**config.mk**
```make
export PLATFORM = asap7
export DESIGN_NAME = truth_table_sweeper_flat
export DESIGN_NICKNAME = d
export VERILOG_FILES = /design/src/rtl/truth_table_sweeper_if.sv /design/src/rtl/truth_table_sweeper.sv /design/src/flat_wrapper.sv
export SDC_FILE = /design/constraint.sdc
export NUM_CORES = 1
export LEC_CHECK = 0
export BUFFER_PORTS_ARGS = -buffer_cell BUFx2_ASAP7_75t_R
export CELL_PAD_IN_SITES_DETAIL_PLACEMENT = 1
export CELL_PAD_IN_SITES_GLOBAL_PLACEMENT = 2
export CORE_UTILIZATION = 33
export CORNER = BC
export CTS_CLUSTER_SIZE = 20
export DETAILED_ROUTE_END_ITERATION = 10
export PLACE_DENSITY = 0.87
export RECOVER_POWER = 50
export REMOVE_ABC_BUFFERS = 1
export SYNTH_ARGS = -nofsm -noshare
export SYNTH_HDL_FRONTEND = slang
export SYNTH_SLANG_ARGS = --single-unit
```
**constraint.sdc**
```tcl
# times in ps, capacitances in fF
create_clock -name clk -period 150 [get_ports clk]
set_input_delay 30 -clock clk [delete_from_list [all_inputs] [get_ports clk]]
set_output_delay 30 -clock clk [all_outputs]
set_load 1 [all_outputs]
```
**src/rtl/truth_table_sweeper_if.sv**
```systemverilog
// Handshake and vector bus between the truth-table sweeper (master) and the
// host / logic under test (slave).
interface truth_table_sweeper_if #(
  parameter int N = 3
);
  logic         start;
  logic         abort;
  logic         z;
  logic [N-1:0] x;
  logic         busy;
  logic         done;
  logic         pass;
  logic [N:0]   err_cnt;
  logic [N-1:0] first_fail;
  logic         first_valid;

  modport master (
    input  start,
    input  abort,
    input  z,
    output x,
    output busy,
    output done,
    output pass,
    output err_cnt,
    output first_fail,
    output first_valid
  );

  modport slave (
    output start,
    output abort,
    output z,
    input  x,
    input  busy,
    input  done,
    input  pass,
    input  err_cnt,
    input  first_fail,
    input  first_valid
  );
endinterface

```
**src/rtl/truth_table_sweeper.sv**
```systemverilog
// Exhaustive stimulus engine: walks x through 0..2^N-1, holds each vector for
// SETTLE cycles, compares z against EXPECT and reports mismatch statistics.
module truth_table_sweeper #(
  parameter int                N      = 3,
  parameter int                SETTLE = 2,
  parameter logic [(1<<N)-1:0] EXPECT = 8'hE8
) (
  input  logic                  clk,
  input  logic                  rst_n,
  truth_table_sweeper_if.master bus
);

  localparam int             CW       = (SETTLE > 1) ? $clog2(SETTLE) : 1;
  localparam logic [CW-1:0]  CNT_LAST = CW'(SETTLE - 1);
  localparam logic [CW-1:0]  CNT_ONE  = CW'(1);
  localparam logic [N-1:0]   X_LAST   = {N{1'b1}};
  localparam logic [N-1:0]   X_ONE    = N'(1);
  localparam logic [N:0]     ERR_ONE  = (N + 1)'(1);

  typedef enum logic [1:0] {
    ST_IDLE = 2'd0,
    ST_RUN  = 2'd1,
    ST_DONE = 2'd2
  } state_t;

  state_t        state_r;
  logic [CW-1:0] cnt_r;
  logic [N-1:0]  x_r;
  logic          busy_r;
  logic          done_r;
  logic          pass_r;
  logic [N:0]    err_r;
  logic [N-1:0]  first_fail_r;
  logic          first_valid_r;

  logic          sample_s;
  logic          mismatch_s;
  logic          start_ok_s;

  // Sample strobe, compare result and start qualification
  always_comb begin
    sample_s   = 1'b0;
    mismatch_s = 1'b0;
    start_ok_s = 1'b0;
    if (state_r == ST_RUN) begin
      sample_s = (cnt_r == CNT_LAST);
    end else begin
      sample_s = 1'b0;
    end
    mismatch_s = sample_s && (bus.z != EXPECT[x_r]);
    case (state_r)
      ST_IDLE: start_ok_s = bus.start;
      // the cycle carrying the done pulse must not retrigger a sweep
      ST_DONE: start_ok_s = bus.start && !done_r;
      default: start_ok_s = 1'b0;
    endcase
  end

  // Sweep state machine with registered results
  always_ff @(posedge clk or negedge rst_n) begin
    if (!rst_n) begin
      state_r       <= ST_IDLE;
      cnt_r         <= '0;
      x_r           <= '0;
      busy_r        <= 1'b0;
      done_r        <= 1'b0;
      pass_r        <= 1'b0;
      err_r         <= '0;
      first_fail_r  <= '0;
      first_valid_r <= 1'b0;
    end else begin
      done_r <= 1'b0;
      case (state_r)
        ST_IDLE, ST_DONE: begin
          if (start_ok_s) begin
            state_r       <= ST_RUN;
            busy_r        <= 1'b1;
            x_r           <= '0;
            cnt_r         <= '0;
            err_r         <= '0;
            first_fail_r  <= '0;
            first_valid_r <= 1'b0;
            pass_r        <= 1'b0;
          end
        end
        ST_RUN: begin
          if (bus.abort) begin
            // partial err_cnt / first_fail stay visible for debug
            state_r <= ST_IDLE;
            busy_r  <= 1'b0;
            pass_r  <= 1'b0;
            x_r     <= '0;
            cnt_r   <= '0;
          end else if (sample_s) begin
            if (mismatch_s) begin
              err_r <= err_r + ERR_ONE;
              if (!first_valid_r) begin
                first_fail_r  <= x_r;
                first_valid_r <= 1'b1;
              end
            end
            cnt_r <= '0;
            if (x_r == X_LAST) begin
              state_r <= ST_DONE;
              busy_r  <= 1'b0;
              done_r  <= 1'b1;
              pass_r  <= (err_r == '0) && !mismatch_s;
            end else begin
              x_r <= x_r + X_ONE;
            end
          end else begin
            cnt_r <= cnt_r + CNT_ONE;
          end
        end
        default: begin
          state_r <= ST_IDLE;
          busy_r  <= 1'b0;
          x_r     <= '0;
          cnt_r   <= '0;
        end
      endcase
    end
  end

  assign bus.x           = x_r;
  assign bus.busy        = busy_r;
  assign bus.done        = done_r;
  assign bus.pass        = pass_r;
  assign bus.err_cnt     = err_r;
  assign bus.first_fail  = first_fail_r;
  assign bus.first_valid = first_valid_r;

endmodule
```
**src/flat_wrapper.sv**
```systemverilog
// flat-port wrapper written by rule: the top's interface ports become plain ports
module truth_table_sweeper_flat 
#(
  parameter int                N      = 3,
  parameter int                SETTLE = 2,
  parameter logic [(1<<N)-1:0] EXPECT = 8'hE8
)
  (clk, rst_n, bus_start, bus_abort, bus_z, bus_x, bus_busy, bus_done, bus_pass, bus_err_cnt, bus_first_fail, bus_first_valid);
  truth_table_sweeper_if #(.N(N)) bus_i ();
  input  logic clk;
  input  logic rst_n;
  input wire logic [$bits(bus_i.start)-1:0] bus_start;
  input wire logic [$bits(bus_i.abort)-1:0] bus_abort;
  input wire logic [$bits(bus_i.z)-1:0] bus_z;
  output wire logic [$bits(bus_i.x)-1:0] bus_x;
  output wire logic [$bits(bus_i.busy)-1:0] bus_busy;
  output wire logic [$bits(bus_i.done)-1:0] bus_done;
  output wire logic [$bits(bus_i.pass)-1:0] bus_pass;
  output wire logic [$bits(bus_i.err_cnt)-1:0] bus_err_cnt;
  output wire logic [$bits(bus_i.first_fail)-1:0] bus_first_fail;
  output wire logic [$bits(bus_i.first_valid)-1:0] bus_first_valid;
  assign bus_i.start = bus_start;
  assign bus_i.abort = bus_abort;
  assign bus_i.z = bus_z;
  assign bus_x = bus_i.x;
  assign bus_busy = bus_i.busy;
  assign bus_done = bus_i.done;
  assign bus_pass = bus_i.pass;
  assign bus_err_cnt = bus_i.err_cnt;
  assign bus_first_fail = bus_i.first_fail;
  assign bus_first_valid = bus_i.first_valid;
  truth_table_sweeper #(.N(N), .SETTLE(SETTLE), .EXPECT(EXPECT)) u_core (.clk(clk), .rst_n(rst_n), .bus(bus_i));
endmodule
```
**asap7_excerpts/config.mk**
```make
# From asap7/config.mk (excerpt)
# A value set with ?= is a default, which the design's own settings replace.
export DONT_USE_CELLS          = *x1p*_ASAP7* *xp*_ASAP7*
export DONT_USE_CELLS          += SDF* ICG*
export MIN_ROUTING_LAYER       ?= M2
export MIN_CLK_ROUTING_LAYER   ?= M4
export MAX_ROUTING_LAYER       ?= M7
```
**asap7_excerpts/tech.lef**
```lef
# From asap7/lef/asap7_tech_1x_201209.lef (excerpt)
LAYER M1
  TYPE ROUTING ;
  DIRECTION VERTICAL ;
  PITCH 0.036 ;
  WIDTH 0.018 ;
END M1
LAYER M2
  TYPE ROUTING ;
  DIRECTION HORIZONTAL ;
  WIDTH 0.018 ;
  PITCH 0.045 0.036 ;
END M2
LAYER M3
  TYPE ROUTING ;
  DIRECTION VERTICAL ;
  PITCH 0.036 ;
  WIDTH 0.018 ;
END M3
LAYER M4
  TYPE ROUTING ;
  DIRECTION HORIZONTAL ;
  PITCH 0.048 ;
  WIDTH 0.024 ;
END M4
LAYER M5
  TYPE ROUTING ;
  DIRECTION VERTICAL ;
  PITCH 0.048 ;
  WIDTH 0.024 ;
END M5
LAYER M6
  TYPE ROUTING ;
  DIRECTION HORIZONTAL ;
  PITCH 0.064 ;
  WIDTH 0.032 ;
END M6
LAYER M7
  TYPE ROUTING ;
  DIRECTION VERTICAL ;
  PITCH 0.064 ;
  WIDTH 0.032 ;
  TYPE ROUTING ;
  DIRECTION VERTICAL ;
END M7
# From asap7/lef/asap7sc7p5t_28_R_1x_220121a.lef (excerpt)
SITE asap7sc7p5t
  CLASS CORE ;
  SIZE 0.054 BY 0.270 ;
END asap7sc7p5t
```
**asap7_excerpts/setRC.tcl**
```tcl
# From asap7/setRC.tcl (excerpt)
# Resistance in kohm and capacitance in fF, per um of wire. Final timing uses extracted values instead.
set_layer_rc -layer M2 -resistance 4.62311E-02 -capacitance 1.84542E-01
set_layer_rc -layer M3 -resistance 3.63251E-02 -capacitance 1.53955E-01
set_layer_rc -layer M4 -resistance 2.03083E-02 -capacitance 1.89434E-01
set_layer_rc -layer M5 -resistance 1.93005E-02 -capacitance 1.71593E-01
set_layer_rc -layer M6 -resistance 1.18619E-02 -capacitance 1.76146E-01
set_layer_rc -layer M7 -resistance 1.25311E-02 -capacitance 1.47030E-01
set_wire_rc -signal -resistance 3.23151E-02 -capacitance 1.73323E-01
set_wire_rc -clock -resistance 5.13971E-02 -capacitance 1.44549E-01
```
**asap7_excerpts/cells.lib**
```liberty
/* Excerpt of the cell library that the flow read, with its values unchanged. It holds, for a
   selection of cell families, the type with the most instances after synthesis of the first run. It
   also covers part of the worst setup path after synthesis of the first run. Some of that path's
   arcs have their delay table, in full. Of an arc's conditions, only those that set its delay on
   the path are kept. The other tables are samples, cut to their first index points. All files have
   the units and conditions of the first. Everything else is left out. */
/* asap7/lib/NLDM/asap7sc7p5t_INVBUF_RVT_FF_nldm_220122.lib.gz */
library (asap7sc7p5t_INVBUF_RVT_FF_nldm_211120) {
  delay_model : table_lookup;
  capacitive_load_unit (1,ff);
  leakage_power_unit : "1pW";
  time_unit : "1ps";
  voltage_unit : "1V";
  nom_temperature : 0;
  nom_voltage : 0.77;
  operating_conditions (PVT_0P77V_0C) {
    process : 1;
    temperature : 0;
    voltage : 0.77;
  }
  cell (INVx1_ASAP7_75t_R) {
    area : 0.04374;
    leakage_power () {
      value : 32.6162;
    }
    pin (Y) {
      direction : output;
      function : "!A";
      max_capacitance : 46.08;
    }
    pin (A) {
      direction : input;
      capacitance : 0.683716;
      rise_capacitance : 0.683678;
      fall_capacitance : 0.683716;
    }
  }
}
/* asap7/lib/NLDM/asap7sc7p5t_OA_RVT_FF_nldm_211120.lib.gz */
library (asap7sc7p5t_OA_RVT_FF_nldm_211120) {
  cell (OA21x2_ASAP7_75t_R) {
    area : 0.10206;
    leakage_power () {
      value : 118.393;
    }
    pin (Y) {
      direction : output;
      function : "(A1 * B) + (A2 * B)";
      max_capacitance : 92.16;
    }
    pin (A1) {
      direction : input;
      capacitance : 0.618357;
      rise_capacitance : 0.61012;
      fall_capacitance : 0.618357;
    }
    pin (A2) {
      direction : input;
      capacitance : 0.64849;
      rise_capacitance : 0.64849;
      fall_capacitance : 0.648421;
    }
    pin (B) {
      direction : input;
      capacitance : 0.636321;
      rise_capacitance : 0.636321;
      fall_capacitance : 0.629252;
    }
  }
}
/* asap7/lib/NLDM/asap7sc7p5t_SIMPLE_RVT_FF_nldm_211120.lib.gz */
library (asap7sc7p5t_SIMPLE_RVT_FF_nldm_250407) {
  lu_table_template (delay_template_7x7) {
    variable_1 : input_net_transition;
    variable_2 : total_output_net_capacitance;
  }
  cell (OR4x1_ASAP7_75t_R) {
    area : 0.10206;
    cell_leakage_power : 68.2901;
    leakage_power () {
      value : 68.2901;
    }
    pin (Y) {
      direction : output;
      function : "(A) + (B) + (C) + (D)";
      max_capacitance : 46.08;
    }
    pin (A) {
      direction : input;
      capacitance : 0.65693;
      rise_capacitance : 0.65693;
      fall_capacitance : 0.65538;
    }
    pin (B) {
      direction : input;
      capacitance : 0.613645;
      rise_capacitance : 0.602144;
      fall_capacitance : 0.613645;
    }
    pin (C) {
      direction : input;
      capacitance : 0.612334;
      rise_capacitance : 0.599666;
      fall_capacitance : 0.612334;
    }
    pin (D) {
      direction : input;
      capacitance : 0.630443;
      rise_capacitance : 0.61667;
      fall_capacitance : 0.630443;
    }
  }
  cell (XOR2x2_ASAP7_75t_R) {
    area : 0.16038;
    pin (Y) {
      direction : output;
      function : "(A * !B) + (!A * B)";
      max_capacitance : 92.16;
      timing () {
        related_pin : "B";
        timing_sense : positive_unate;
        timing_type : combinational;
        when : "!A";
        cell_fall (delay_template_7x7) {
          index_1 ("5, 10, 20, 40, 80, 160, 320");
          index_2 ("1.44, 2.88, 5.76, 11.52, 23.04, 46.08, 92.16");
          values ( \
            "18.7684, 21.3454, 25.5791, 32.9361, 46.6419, 73.5055, 127.005", \
            "19.9638, 22.5394, 26.7768, 34.1398, 47.8468, 74.709, 128.215", \
            "22.293, 24.8665, 29.104, 36.4621, 50.1821, 77.0281, 130.538", \
            "26.215, 28.8467, 33.1533, 40.5727, 54.3173, 81.2004, 134.706", \
            "32.0822, 34.8474, 39.2838, 46.8419, 60.6801, 87.5854, 141.105", \
            "40.8643, 43.8479, 48.5042, 56.2633, 70.2208, 97.1453, 150.751", \
            "54.2014, 57.4921, 62.5937, 70.7328, 84.9856, 111.965, 165.488" \
          );
        }
      }
    }
    pin (A) {
      direction : input;
      capacitance : 0.995826;
      rise_capacitance : 0.918719;
      fall_capacitance : 0.995826;
    }
    pin (B) {
      direction : input;
      capacitance : 1.08174;
      rise_capacitance : 1.08174;
      fall_capacitance : 1.0752;
    }
  }
}
/* asap7/lib/NLDM/asap7sc7p5t_SEQ_RVT_FF_nldm_220123.lib */
library (asap7sc7p5t_SEQ_RVT_FF_nldm_220123) {
  lu_table_template (delay_template_7x7) {
    variable_1 : input_net_transition;
    variable_2 : total_output_net_capacitance;
  }
  power_lut_template (passive_power_template_7x1) {
    variable_1 : input_transition_time;
  }
  cell (DFFASRHQNx1_ASAP7_75t_R) {
    area : 0.37908;
    leakage_power () {
      value : 190.671;
    }
    pin (QN) {
      direction : output;
      function : "IQN";
      max_capacitance : 46.08;
      timing () {
        related_pin : "CLK";
        timing_sense : non_unate;
        timing_type : rising_edge;
        cell_fall (delay_template_7x7) {
          index_1 ("5, 10, 20, 40, 80, 160, 320");
          index_2 ("0.72, 1.44, 2.88, 5.76, 11.52, 23.04, 46.08");
          values ( \
            "36.5224, 40.4407, 46.7566, 56.3899, 71.9257, 99.6584, 153.253", \
            "38.0546, 41.9779, 48.2945, 57.9249, 73.4601, 101.169, 154.744", \
            "40.8568, 44.7739, 51.0991, 60.73, 76.2625, 103.966, 157.508", \
            "45.0069, 48.9207, 55.2367, 64.8754, 80.4174, 108.155, 161.747", \
            "50.5199, 54.4289, 60.7485, 70.3828, 85.9414, 113.695, 167.257", \
            "57.7569, 61.6462, 67.9493, 77.5765, 93.1119, 120.851, 174.49", \
            "66.8251, 70.6945, 76.9778, 86.5942, 102.135, 129.85, 183.41" \
          );
        }
      }
    }
    pin (CLK) {
      direction : input;
      capacitance : 0.503152;
      rise_capacitance : 0.503152;
      fall_capacitance : 0.502958;
      internal_power () {
        when : "(!D * !RESETN * !SETN * !QN)";
        rise_power (passive_power_template_7x1) {
          index_1 ("5, 10");
          values ( \
            "0.3345, 0.32966" \
          );
        }
      }
    }
    pin (D) {
      direction : input;
      capacitance : 0.623429;
      rise_capacitance : 0.623429;
      fall_capacitance : 0.620511;
    }
    pin (RESETN) {
      direction : input;
      capacitance : 0.802909;
      rise_capacitance : 0.802909;
      fall_capacitance : 0.800303;
    }
    pin (SETN) {
      direction : input;
      capacitance : 1.16446;
      rise_capacitance : 1.16211;
      fall_capacitance : 1.16446;
    }
    ff (IQN,IQNN) {
      clear : "!SETN";
      clocked_on : "CLK";
      next_state : "!D";
      preset : "!RESETN";
    }
  }
}
```
# --- Cells and area after synthesis of the first run, for the excerpt's cell types ---
synth_cell_usage:
  columns: ["cell_type", "n", "area_um2"]
  rows:
  - ["INVx1", 18, 0.787]
  - ["DFFASRHQNx1", 16, 6.065]
  - ["OR4x1", 11, 1.123]
  - ["OA21x2", 4, 0.408]
  - ["XOR2x2", 1, 0.160]
  - ["other types (25)", 56, 6.299]
  - ["total", 106, 14.842]

# --- Slew, load and delay along the worst setup path after synthesis of the first run ---
# OpenSTA, ideal clock, no wires.
synth_launch:
  path_type: "register -> register"
  launch_clk_at_ps: 0.0
synth_arcs:
  columns: ["cell_type", "pins", "edge_in_out", "input_slew_ps", "load_fF", "cell_delay_ps", "t_out_ps"]
  rows:
  - ["DFFASRHQNx1", "CLK->QN", "rise->fall", 0.0, 5.10, 52.6, 52.6]
  - ["MAJx2", "A->Y", "fall->fall", 37.3, 1.99, 28.7, 81.4]
  - ["XOR2x2", "B->Y", "fall->fall", 11.0, 3.78, 24.1, 105.5]
  - ["OR4x1", "D->Y", "fall->fall", 14.3, 3.77, 36.9, 142.4]
  - ["OAI22x1", "B1->Y", "fall->rise", 25.1, 0.62, 12.8, 155.2]
synth_path_end:
  t_arrival_ps: 155.2
  t_required_ps: 134.5
  slack_ps: -20.6

==> flow_summary.toml, run 1 <==
[run_status]
status = "complete, but fails checks"
violations = "setup timing"

[layout]
syn_to_final_growth_pct = 46.6
fin_nets = 179
num_antenna_cells = 0
drive_above_1_share = 0.514
design_area_um2 = 21.8

[worst_hold_path]
hold_class = "in2async"

[logic_synthesis]
synth_top_cell_by_area = "DFFASRHQNx1"
ys_ff_latch = 16
synth-async-reset-ratio = 1.00
synthDistinctLibCells = 30
synth.area.top_cells = "DFFASRHQNx1 (41%), OR4x1 (7.6%), INVx1 (5.3%), AO31x2 (4.7%), OR2x2 (4.1%)"
syn-cell-area_um2 = 14.8
synth_common_cells = "INVx1 (18), DFFASRHQNx1 (16), OR4x1 (11)"
synth.most_common_cell = "INVx1"
synthCells = 106
synthFlopType = "DFFASRHQNx1"
synth-seq-area-share = 0.409
synth_top_area_frac = 0.409
synth-warning-count = 1
avgSynthCellArea_um2 = 0.140

[cts]
cts_sinks = 16
cts_max_path_buffers = 2
clock_latency_ps = 34
clk_root_buffer_cell = "BUFx2"
path_clk_slew_ps = 23
cts_tree = "done"
cts.htree.levels = 1
cts-buffers-inserted = 3

[floorplan]
dieArea_um2 = 75.8
chipWidth_um = 8.71
rows = 24
start_util = 0.345
io_pins = 19
coreArea_um2 = 43.0
die_h_um = 8.71

[detailed_routing]
drt-total-wl_um = 351
dr_wl_m4_um = 20
drc_errors = 0
antenna_left = 0
drtIter0Drc = 19
drt-m2-wl_um = 139
drt-pass1-iter-count = 4
m3WireLength_um = 178
vias = 1241
post_drt_wl_per_cell_um = 1.59
vias_per_cell = 5.62

[setup_path]
r2r_start = "u_core.bus.x[0]"
critPathKind = "reg2reg"
path_max_fanout = 5
endpoint_kind = "register"
r2r_slack_ps = -13
worst-r2r-cell-count = 5
slowest_stage = "DFFASRHQNx1"
cpPeakStageDelay_ps = 54
critPathLaunchType = "register"
path_cells = "MAJx2 > XOR2x2 > BUFx6f > OR4x1 > AO32x1"
r2r_end = "u_core.bus.pass"
critPathRequiredTime_ps = 180
cp.arrival_ps = 193

[pwr]
swShare = 0.370
vdd_drop_max_uv = 4100
combPwrFrac = 0.499
power.switching_uw = 185
pwr_density_cell_mw_per_mm2 = 23000
intPower_uw = 316
power_frac_clock = 0.225
seq_power_share = 0.277
power_leakage_uw = 0.0127

[sta]
tightest_slew_ps = 53.8
finalHoldViolCount = 0
post-route-period-util = 1.09
tns_ps = -115
rsz0062_at_grt = "yes"
setup_viol = 15
fin_skew_ps = 2.81
min_period_ps = 163
fmaxAchievable_ghz = 6.13
finalWorstSetupSlack_ps = -13.2
slew_viol_final = 0
relSlewSlack = 0.832

[placed_design]
io_buffer_count = 18
gp_congestion = 0.486
placed_area_um2 = 19.8
hpwl_um = 263

[global_routing]
grt_use_total = 0.0578
grt_pass1_wl_um = 558
grt_max_degree = 17
overflow = 0
grt_pass1_vias = 1199

[flow_run]
cap_violations = 0
-- stage by stage --
stage / hold slack (ps) / total power, µW / std cells / setup slack, ps / util
6_report: 9.98 / 501 / 221 / -13.2 / 0.505
2_1_floorplan: 13.1 / 258 / 114 / -25.7 / -
5_1_grt: 10.8 / 518 / 221 / -15.9 / 0.505
4_1_cts: 11.3 / 488 / 218 / -12.4 / 0.496
3_3_place_gp: 36.7 / 347 / 204 / -12.4 / 0.460
3_5_place_dp: 36.9 / 350 / 204 / -14.6 / 0.460
-- power groups by stage --
stage	logic (µW)	clock network, µW	registers, µW
2_1_floorplan	102	0	155
3_3_place_gp	205	0	142
3_5_place_dp	207	0	143
4_1_cts	235	114	139
5_1_grt	260	118	140
6_report	250	113	139
-- placed cells by master (no fill, tap or decap), drive strengths merged, types with 2 or more instances in the layout --
| master | netlist | routed |
|---|---|---|
| OR2 | 7 | 7 |
| OAI22 | 3 | 3 |
| NOR3 | 2 | 2 |
| BUF | 7 | 59 |
| AOI21 | 2 | 2 |
| DFFASRHQN | 16 | 16 |
| AO31 | 3 | 3 |
| AO21 | 3 | 3 |
| NOR2 | 5 | 5 |
| OAI21 | 3 | 3 |
| OA21 | 4 | 4 |
| INV | 20 | 20 |
| AND4 | 4 | 4 |
| AOI22 | 2 | 2 |
| AND3 | 2 | 2 |
| TIEHI | 1 | 16 |
| OR4 | 11 | 11 |
| OR3 | 5 | 5 |
-- how the worst max path moves through the flow --
| stage | to | slack, ps | cells after the start | from |
|---|---|---|---|---|
| 6_report | u_core.bus.pass | -13 | 5 | u_core.bus.x[0] |
| 5_1_grt | u_core.bus.err_cnt[1] | -16 | 5 | u_core.bus.x[0] |
| 4_1_cts | u_core.bus.pass | -12 | 5 | u_core.bus.x[0] |
| 3_5_place_dp | u_core.bus.first_fail[1] | -15 | 4 | u_core.bus.x[0] |
| 3_3_place_gp | u_core.bus.first_fail[1] | -12 | 4 | u_core.bus.x[0] |
| 2_1_floorplan | u_core.bus.first_fail[1] | -26 | 4 | u_core.bus.x[0] |
-- registers in the layout, indices dropped and copies added, names as in the netlist --
register	cells
u_core.state_r	1
u_core.cnt_r	1
u_core.bus.first_valid	1
u_core.bus.first_fail	3
u_core.bus.err_cnt	4
u_core.bus.x	3
u_core.bus.busy	1
u_core.bus.done	1
u_core.bus.pass	1
-- cell type report --
| class | instances | area (µm²) |
|---|---|---|
| Fill cell | 307 | 21.3 |
| Multi-Input combinational cell | 62 | 7.19 |
| Sequential cell | 16 | 6.07 |
| Timing Repair Buffer | 55 | 5.04 |
| Tap cell | 48 | 1.40 |
| Inverter | 20 | 0.962 |
| Tie cell | 16 | 0.700 |
| Clock buffer | 4 | 0.394 |
-- kinds of logic after synthesis --
family          Yosys count  synth area share
simple gates             37             0.248
buf+inv                  27             0.114
compound gates           22             0.196
flops                    16             0.409
xor+xnor                  2            0.0216
fa+ha+maj                 1           0.00884
other cells               1           0.00295
-- per-layer routing --
metal	vias to the layer above	part of all wire	track usage
M7	-	0	0
M6	0	0	0
M5	0	0.034	0.0226
M4	16	0.057	0.0157
M3	49	0.51	0.117
M2	696	0.40	0.126
M1	480	-	-
-- worst max-delay path: cells and delay by family (launching register included) --
kind            cells  cell delay [ps]
xor+xnor            1               22
buf+inv             1               14
compound gates      1               23
simple gates        1               22
flops               1               54
fa+ha+maj           1               26
-- timing repair --
item | in CTS | in global routing
hold buffers | 1 | 0
resized for setup | 11 | 4
hold endpoints to repair | 1 | 0
endpoints found under the setup margin | 20 | 19
pin swaps | 20 | 4
setup buffers | 9 | 4
Power figures use the tool's default switching activity.
==> inputs of run 2 (changes only) <==
- ABC_AREA: unset -> 1
- CORE_UTILIZATION: 33 -> 32
- PLACE_DENSITY: 0.87 -> 0.86
- SKIP_LAST_GASP: unset -> 1
- TNS_END_PERCENT: unset -> 20
==> flow_summary.toml, run 2 <==
[setup_path]
r2r_start = "u_core.bus.x[1]"
critPathRequiredTime_ps = 171
r2r_end = "u_core.bus.err_cnt[0]"
slowest_stage = "DFFASRHQNx1"
crit_start = "u_core.bus.x[1]"
r2r_slack_ps = -20
worst-r2r-cell-count = 8
endpoint_kind = "register"
endpoint = "u_core.bus.err_cnt[0]"
critPathLaunchType = "register"
path_cells = "BUFx3 > AOI21x1 > INVx1 > AOI21x1 > OAI21x1 > AOI21x1 > NAND2x1 > NAND2x1"
cp.arrival_ps = 191
path_max_fanout = 5
critPathKind = "reg2reg"
path_common_cell = "AOI21x1"
cpPeakStageDelay_ps = 53

[logic_synthesis]
synthFlopType = "DFFASRHQNx1"
synth-seq-area-share = 0.389
avgSynthCellArea_um2 = 0.127
synth.area.top_cells = "DFFASRHQNx1 (39%), NAND2x1 (13%), OAI21x1 (9.7%), INVx1 (5.3%), AOI21x1 (5.2%)"
synth-warning-count = 1
synth_common_cells = "NAND2x1 (24), INVx1 (19), DFFASRHQNx1 (16)"
synth_top_area_frac = 0.389
synth.most_common_cell = "NAND2x1"
synth_top_cell_by_area = "DFFASRHQNx1"
syn-cell-area_um2 = 15.6
ys_ff_latch = 16
synthCells = 123
synthDistinctLibCells = 23
synth-async-reset-ratio = 1.00

[sta]
relSlewSlack = 0.836
fin_skew_ps = 2.46
finalHoldViolCount = 0
rsz0062_at_grt = "yes"
slew_viol_final = 0
setup_viol = 19
tightest_slew_ps = 52.4
fmaxAchievable_ghz = 5.89
post-route-period-util = 1.13
min_period_ps = 170
finalWorstSetupSlack_ps = -19.8

[pwr]
combPwrFrac = 0.507
intPower_uw = 329
power.switching_uw = 229
power_frac_clock = 0.201
power_leakage_uw = 0.0124
pwr_density_cell_mw_per_mm2 = 25200
swShare = 0.410
power_uw = 558
vdd_drop_max_uv = 4400
seq_power_share = 0.292

[detailed_routing]
vias = 1163
antenna_left = 0
vias_per_cell = 4.87
post_drt_wl_per_cell_um = 1.29
drc_errors = 0
drt-pass1-iter-count = 2
drtIter0Drc = 13
drt-total-wl_um = 309

[cts]
cts_sinks = 16
cts-buffers-inserted = 3
path_clk_slew_ps = 22
cts_tree = "done"
clk_root_buffer_cell = "BUFx2"
cts.htree.levels = 1
ctsHoldBuffers = 0
cts_max_path_buffers = 2
clock_latency_ps = 33

[floorplan]
dieArea_um2 = 80.6
start_util = 0.334
io_pins = 19
chipWidth_um = 8.98
coreArea_um2 = 46.7
die_h_um = 8.98
rows = 25

[global_routing]
grt_pass1_wl_um = 521
grt_use_total = 0.0511
grt_max_degree = 17
grt_pass1_vias = 1139
overflow = 0

[layout]
num_antenna_cells = 0
drive_above_1_share = 0.376
largest_reg_flops = 4
layout_commonest_cell = "BUFx3"
final_cell_mix = "BUFx3 (30), NAND2x1 (23), BUFx2 (21)"
fillCellCount = 335
syn_to_final_growth_pct = 42.1
fin_nets = 195

[placed_design]
gp_congestion = 0.503
hpwl_um = 258
dp_slack_ps = -23.2
io_buffer_count = 18

[flow_run]
cap_violations = 0

[worst_hold_path]
hold_class = "in2async"

[run_status]
status = "complete, but fails checks"
violations = "setup timing"
[run 2: what timing repair did]
item	in CTS	in global routing
endpoints found under the setup margin	19	22
pin swaps	9	2
resized for setup	1	0
setup buffers	4	2
[run 2: layout make-up]
cell class	instances	area [µm²]	area share
repair buffers	50	4.23	0.191
tie cells	16	0.700	0.0316
flip-flops and latches	16	6.07	0.274
inverters	25	1.25	0.0566
clock buffers	4	0.394	0.0178
multi-input cells	78	8.05	0.363
well taps	50	1.46	0.0658
[run 2: critical path, delay by kind of cell (launching register included)]
family	cells	cell delay [ps]
AOI/OAI and AO/OA	4	56
buffers and inverters	2	29
DFF	1	53
and+or+nand+nor	2	19
[run 2: cell families after synthesis]
| kind of cell | after synthesis | share of synthesized area |
|---|---|---|
| buffers and inverters | 28 | 0.0954 |
| XOR/XNOR | 1 | 0.0103 |
| flip-flops | 16 | 0.389 |
| AND/OR/NAND/NOR | 48 | 0.299 |
| other | 1 | 0.00281 |
| AO/OA/AOI/OAI | 29 | 0.203 |
[run 2: per-stage QoR]
| step | utilization | setup TNS, ps | cell area (µm²) | hold WS, ps | cells |
|---|---|---|---|---|---|
| final | 0.475 | -276 | 22.1 | 0.550 | 239 |
| after global routing | 0.475 | -387 | 22.1 | 0.948 | 239 |
| after CTS | 0.471 | -273 | 22.0 | 0.943 | 237 |
| after detailed placement | 0.454 | -202 | 21.2 | 36.8 | 229 |
| after global placement | 0.454 | -166 | 21.2 | 36.8 | 229 |
| after floorplan | - | -321 | 16.0 | 13.1 | 135 |
[run 2: worst min path at each step]
stage | endpoint | slack [ps] | cells past startpoint
after floorplan | u_core.bus.busy | 13 | 0
after global placement | u_core.bus.first_fail[1] | 37 | 1
after detailed placement | u_core.bus.first_fail[0] | 37 | 1
after CTS | u_core.bus.first_fail[1] | 0.9 | 1
after global routing | u_core.bus.first_fail[1] | 0.9 | 1
final | u_core.bus.first_fail[1] | 0.5 | 1
[run 2: power by group through the flow]
stage               Combinational [µW]  Sequential [µW]  Clock, µW
finish                             283              163        112
global route                       297              164        117
CTS                                283              163        112
detailed placement                 273              168          0
global placement                   269              166          0
floorplan                          164              174          0
[run 2: per-layer routing]
layer / up-vias / wire length, µm / global-route usage
M3: 29 / 160 / 0.108
M7: - / 0 / 0
M6: 0 / 0 / 0
M1: 494 / - / -
M2: 629 / 121 / 0.105
M4: 11 / 13 / 0.0110
M5: 0 / 13 / 0.0225
==> inputs of run 3 (changes only) <==
- PLACE_DENSITY: 0.86 -> unset
- PLACE_DENSITY_LB_ADDON: unset -> 0.1
==> flow_summary.toml, run 3 (synthesized netlist as in run 2, its figures left out) <==
[run_status]
status = "complete, but fails checks"
violations = "setup timing"

[setup_path]
slowest_stage = "DFFASRHQNx1"
r2r_end = "u_core.bus.err_cnt[0]"
worst-r2r-cell-count = 8
endpoint = "u_core.bus.err_cnt[0]"
path_cells = "BUFx6f > AOI21x1 > INVx1 > AOI21x1 > OAI21x1 > AOI21x1 > NAND2x1 > NAND2x1"
critPathKind = "reg2reg"
r2r_start = "u_core.bus.x[0]"
path_common_cell = "AOI21x1"
worst-path-buf-inv = 2
cp.depth = 8
cpPeakStageDelay_ps = 45
crit_family = "compound AO/OA/AOI/OAI gates"
crit_start = "u_core.bus.x[0]"
endpoint_kind = "register"
path_max_fanout = 6
critPathLaunchType = "register"
critPathRequiredTime_ps = 169
cp.arrival_ps = 190
r2r_slack_ps = -21

[global_routing]
grtUsagem2 = 0.116
top_usage_layer = "M2"
grt_pass1_vias = 1243
grt_use_total = 0.0539
grt_pass1_wl_um = 546
grt_max_degree = 17
grtUsagem4 = 0.0152
overflow = 0
grt.m3_usage = 0.113

[cts]
cts.htree.levels = 1
cts_sinks = 16
cts_max_path_buffers = 2
clk_root_buffer_cell = "BUFx2"
path_clk_slew_ps = 21
cts-buffers-inserted = 3
cts_tree = "done"
clock_latency_ps = 32
ctsHoldBuffers = 0

[layout]
fillCellCount = 351
syn_to_final_growth_pct = 39.3
final_cell_mix = "BUFx3 (24), NAND2x1 (23), BUFx2 (21)"
layout_commonest_cell = "BUFx3"
fin_nets = 190
design_area_um2 = 21.7
num_antenna_cells = 0
largest_reg_flops = 4
drive_above_1_share = 0.366
fin_util = 0.465

[worst_hold_path]
hold_class = "in2async"

[sta]
slew_viol_final = 0
relSlewSlack = 0.830
min_period_ps = 171
fin_skew_ps = 2.37
fmaxAchievable_ghz = 5.85
setup_viol = 18
post-route-period-util = 1.14
tightest_slew_ps = 54.5
rsz0062_at_grt = "yes"
finalWorstSetupSlack_ps = -20.9
fin_hold_ws_ps = 2.22
finalHoldViolCount = 0

[floorplan]
rows = 25
start_util = 0.334
io_pins = 19
chipWidth_um = 8.98
coreArea_um2 = 46.7
dieArea_um2 = 80.6
die_h_um = 8.98

[detailed_routing]
drt-pass1-iter-count = 2
dr_wl_m4_um = 16
vias_per_cell = 5.03
post_drt_wl_per_cell_um = 1.33
m3WireLength_um = 159
drt-total-wl_um = 311
drtIter0Drc = 6
vias = 1171
drc_errors = 0
antenna_left = 0
drt-m2-wl_um = 124

[pwr]
vdd_drop_max_uv = 3750
power_leakage_uw = 0.0117
pwr_density_cell_mw_per_mm2 = 24100

[placed_design]
gp_congestion = 0.488
hpwl_um = 259
dp_slack_ps = -27.6
placed_area_um2 = 21.0
io_buffer_count = 18

[flow_run]
cap_violations = 0
==> run 3: changes by cell type in the layout (fill, tap and decap cells not counted) <==
cell / change
NOR2x1: -2
BUFx6f: +1
NOR2x2: +2
BUFx3: -6
BUFx8: -1
==> run 3: area by class of cell <==
| type | count | area (µm²) | share of cell area |
|---|---|---|---|
| inverters | 25 | 1.25 | 0.0578 |
| well taps | 50 | 1.46 | 0.0672 |
| multi-input cells | 78 | 8.16 | 0.376 |
| flip-flops and latches | 16 | 6.07 | 0.279 |
| clock buffers | 3 | 0.219 | 0.0101 |
| tie cells | 16 | 0.700 | 0.0322 |
| repair buffers | 45 | 3.85 | 0.177 |
==> run 3: report_power, final <==
| part | internal (µW) | switching [µW] |
|---|---|---|
| registers | 143 | 17.2 |
| clock network | 27.4 | 50.0 |
| logic | 127 | 157 |
| total | 298 | 225 |
==> run 3: how the worst min path moves through the flow <==
stage / startpoint / to / slack (ps) / cells after the start
2_1_floorplan: rst_n / u_core.bus.busy / 13 / 0
3_3_place_gp: rst_n / u_core.bus.first_fail[0] / 37 / 1
3_5_place_dp: rst_n / u_core.bus.first_fail[0] / 38 / 1
4_1_cts: rst_n / u_core.bus.first_fail[0] / 2 / 1
5_1_grt: rst_n / u_core.bus.busy / 1 / 1
6_report: rst_n / u_core.bus.busy / 2 / 1
==> run 3: per-stage QoR <==
stage          total power (µW)  std cells  setup TNS, ps
5_1_grt                     548        233           -370
2_1_floorplan               339        135           -321
3_3_place_gp                439        226           -245
6_report                    522        233           -241
3_5_place_dp                442        226           -275
4_1_cts                     531        233           -252
==> run 3: layer usage <==
metal	share of wire	up-vias
M7	0	-
M6	0	0
M5	0.032	0
M4	0.051	13
M3	0.51	31
M2	0.40	644
M1	-	483
==> run 3: timing repair <==
item	CTS	global route
endpoints found under the hold margin	0	0
resized for setup	3	0
setup buffers	4	0
endpoints found under the setup margin	20	21
pin swaps	6	2
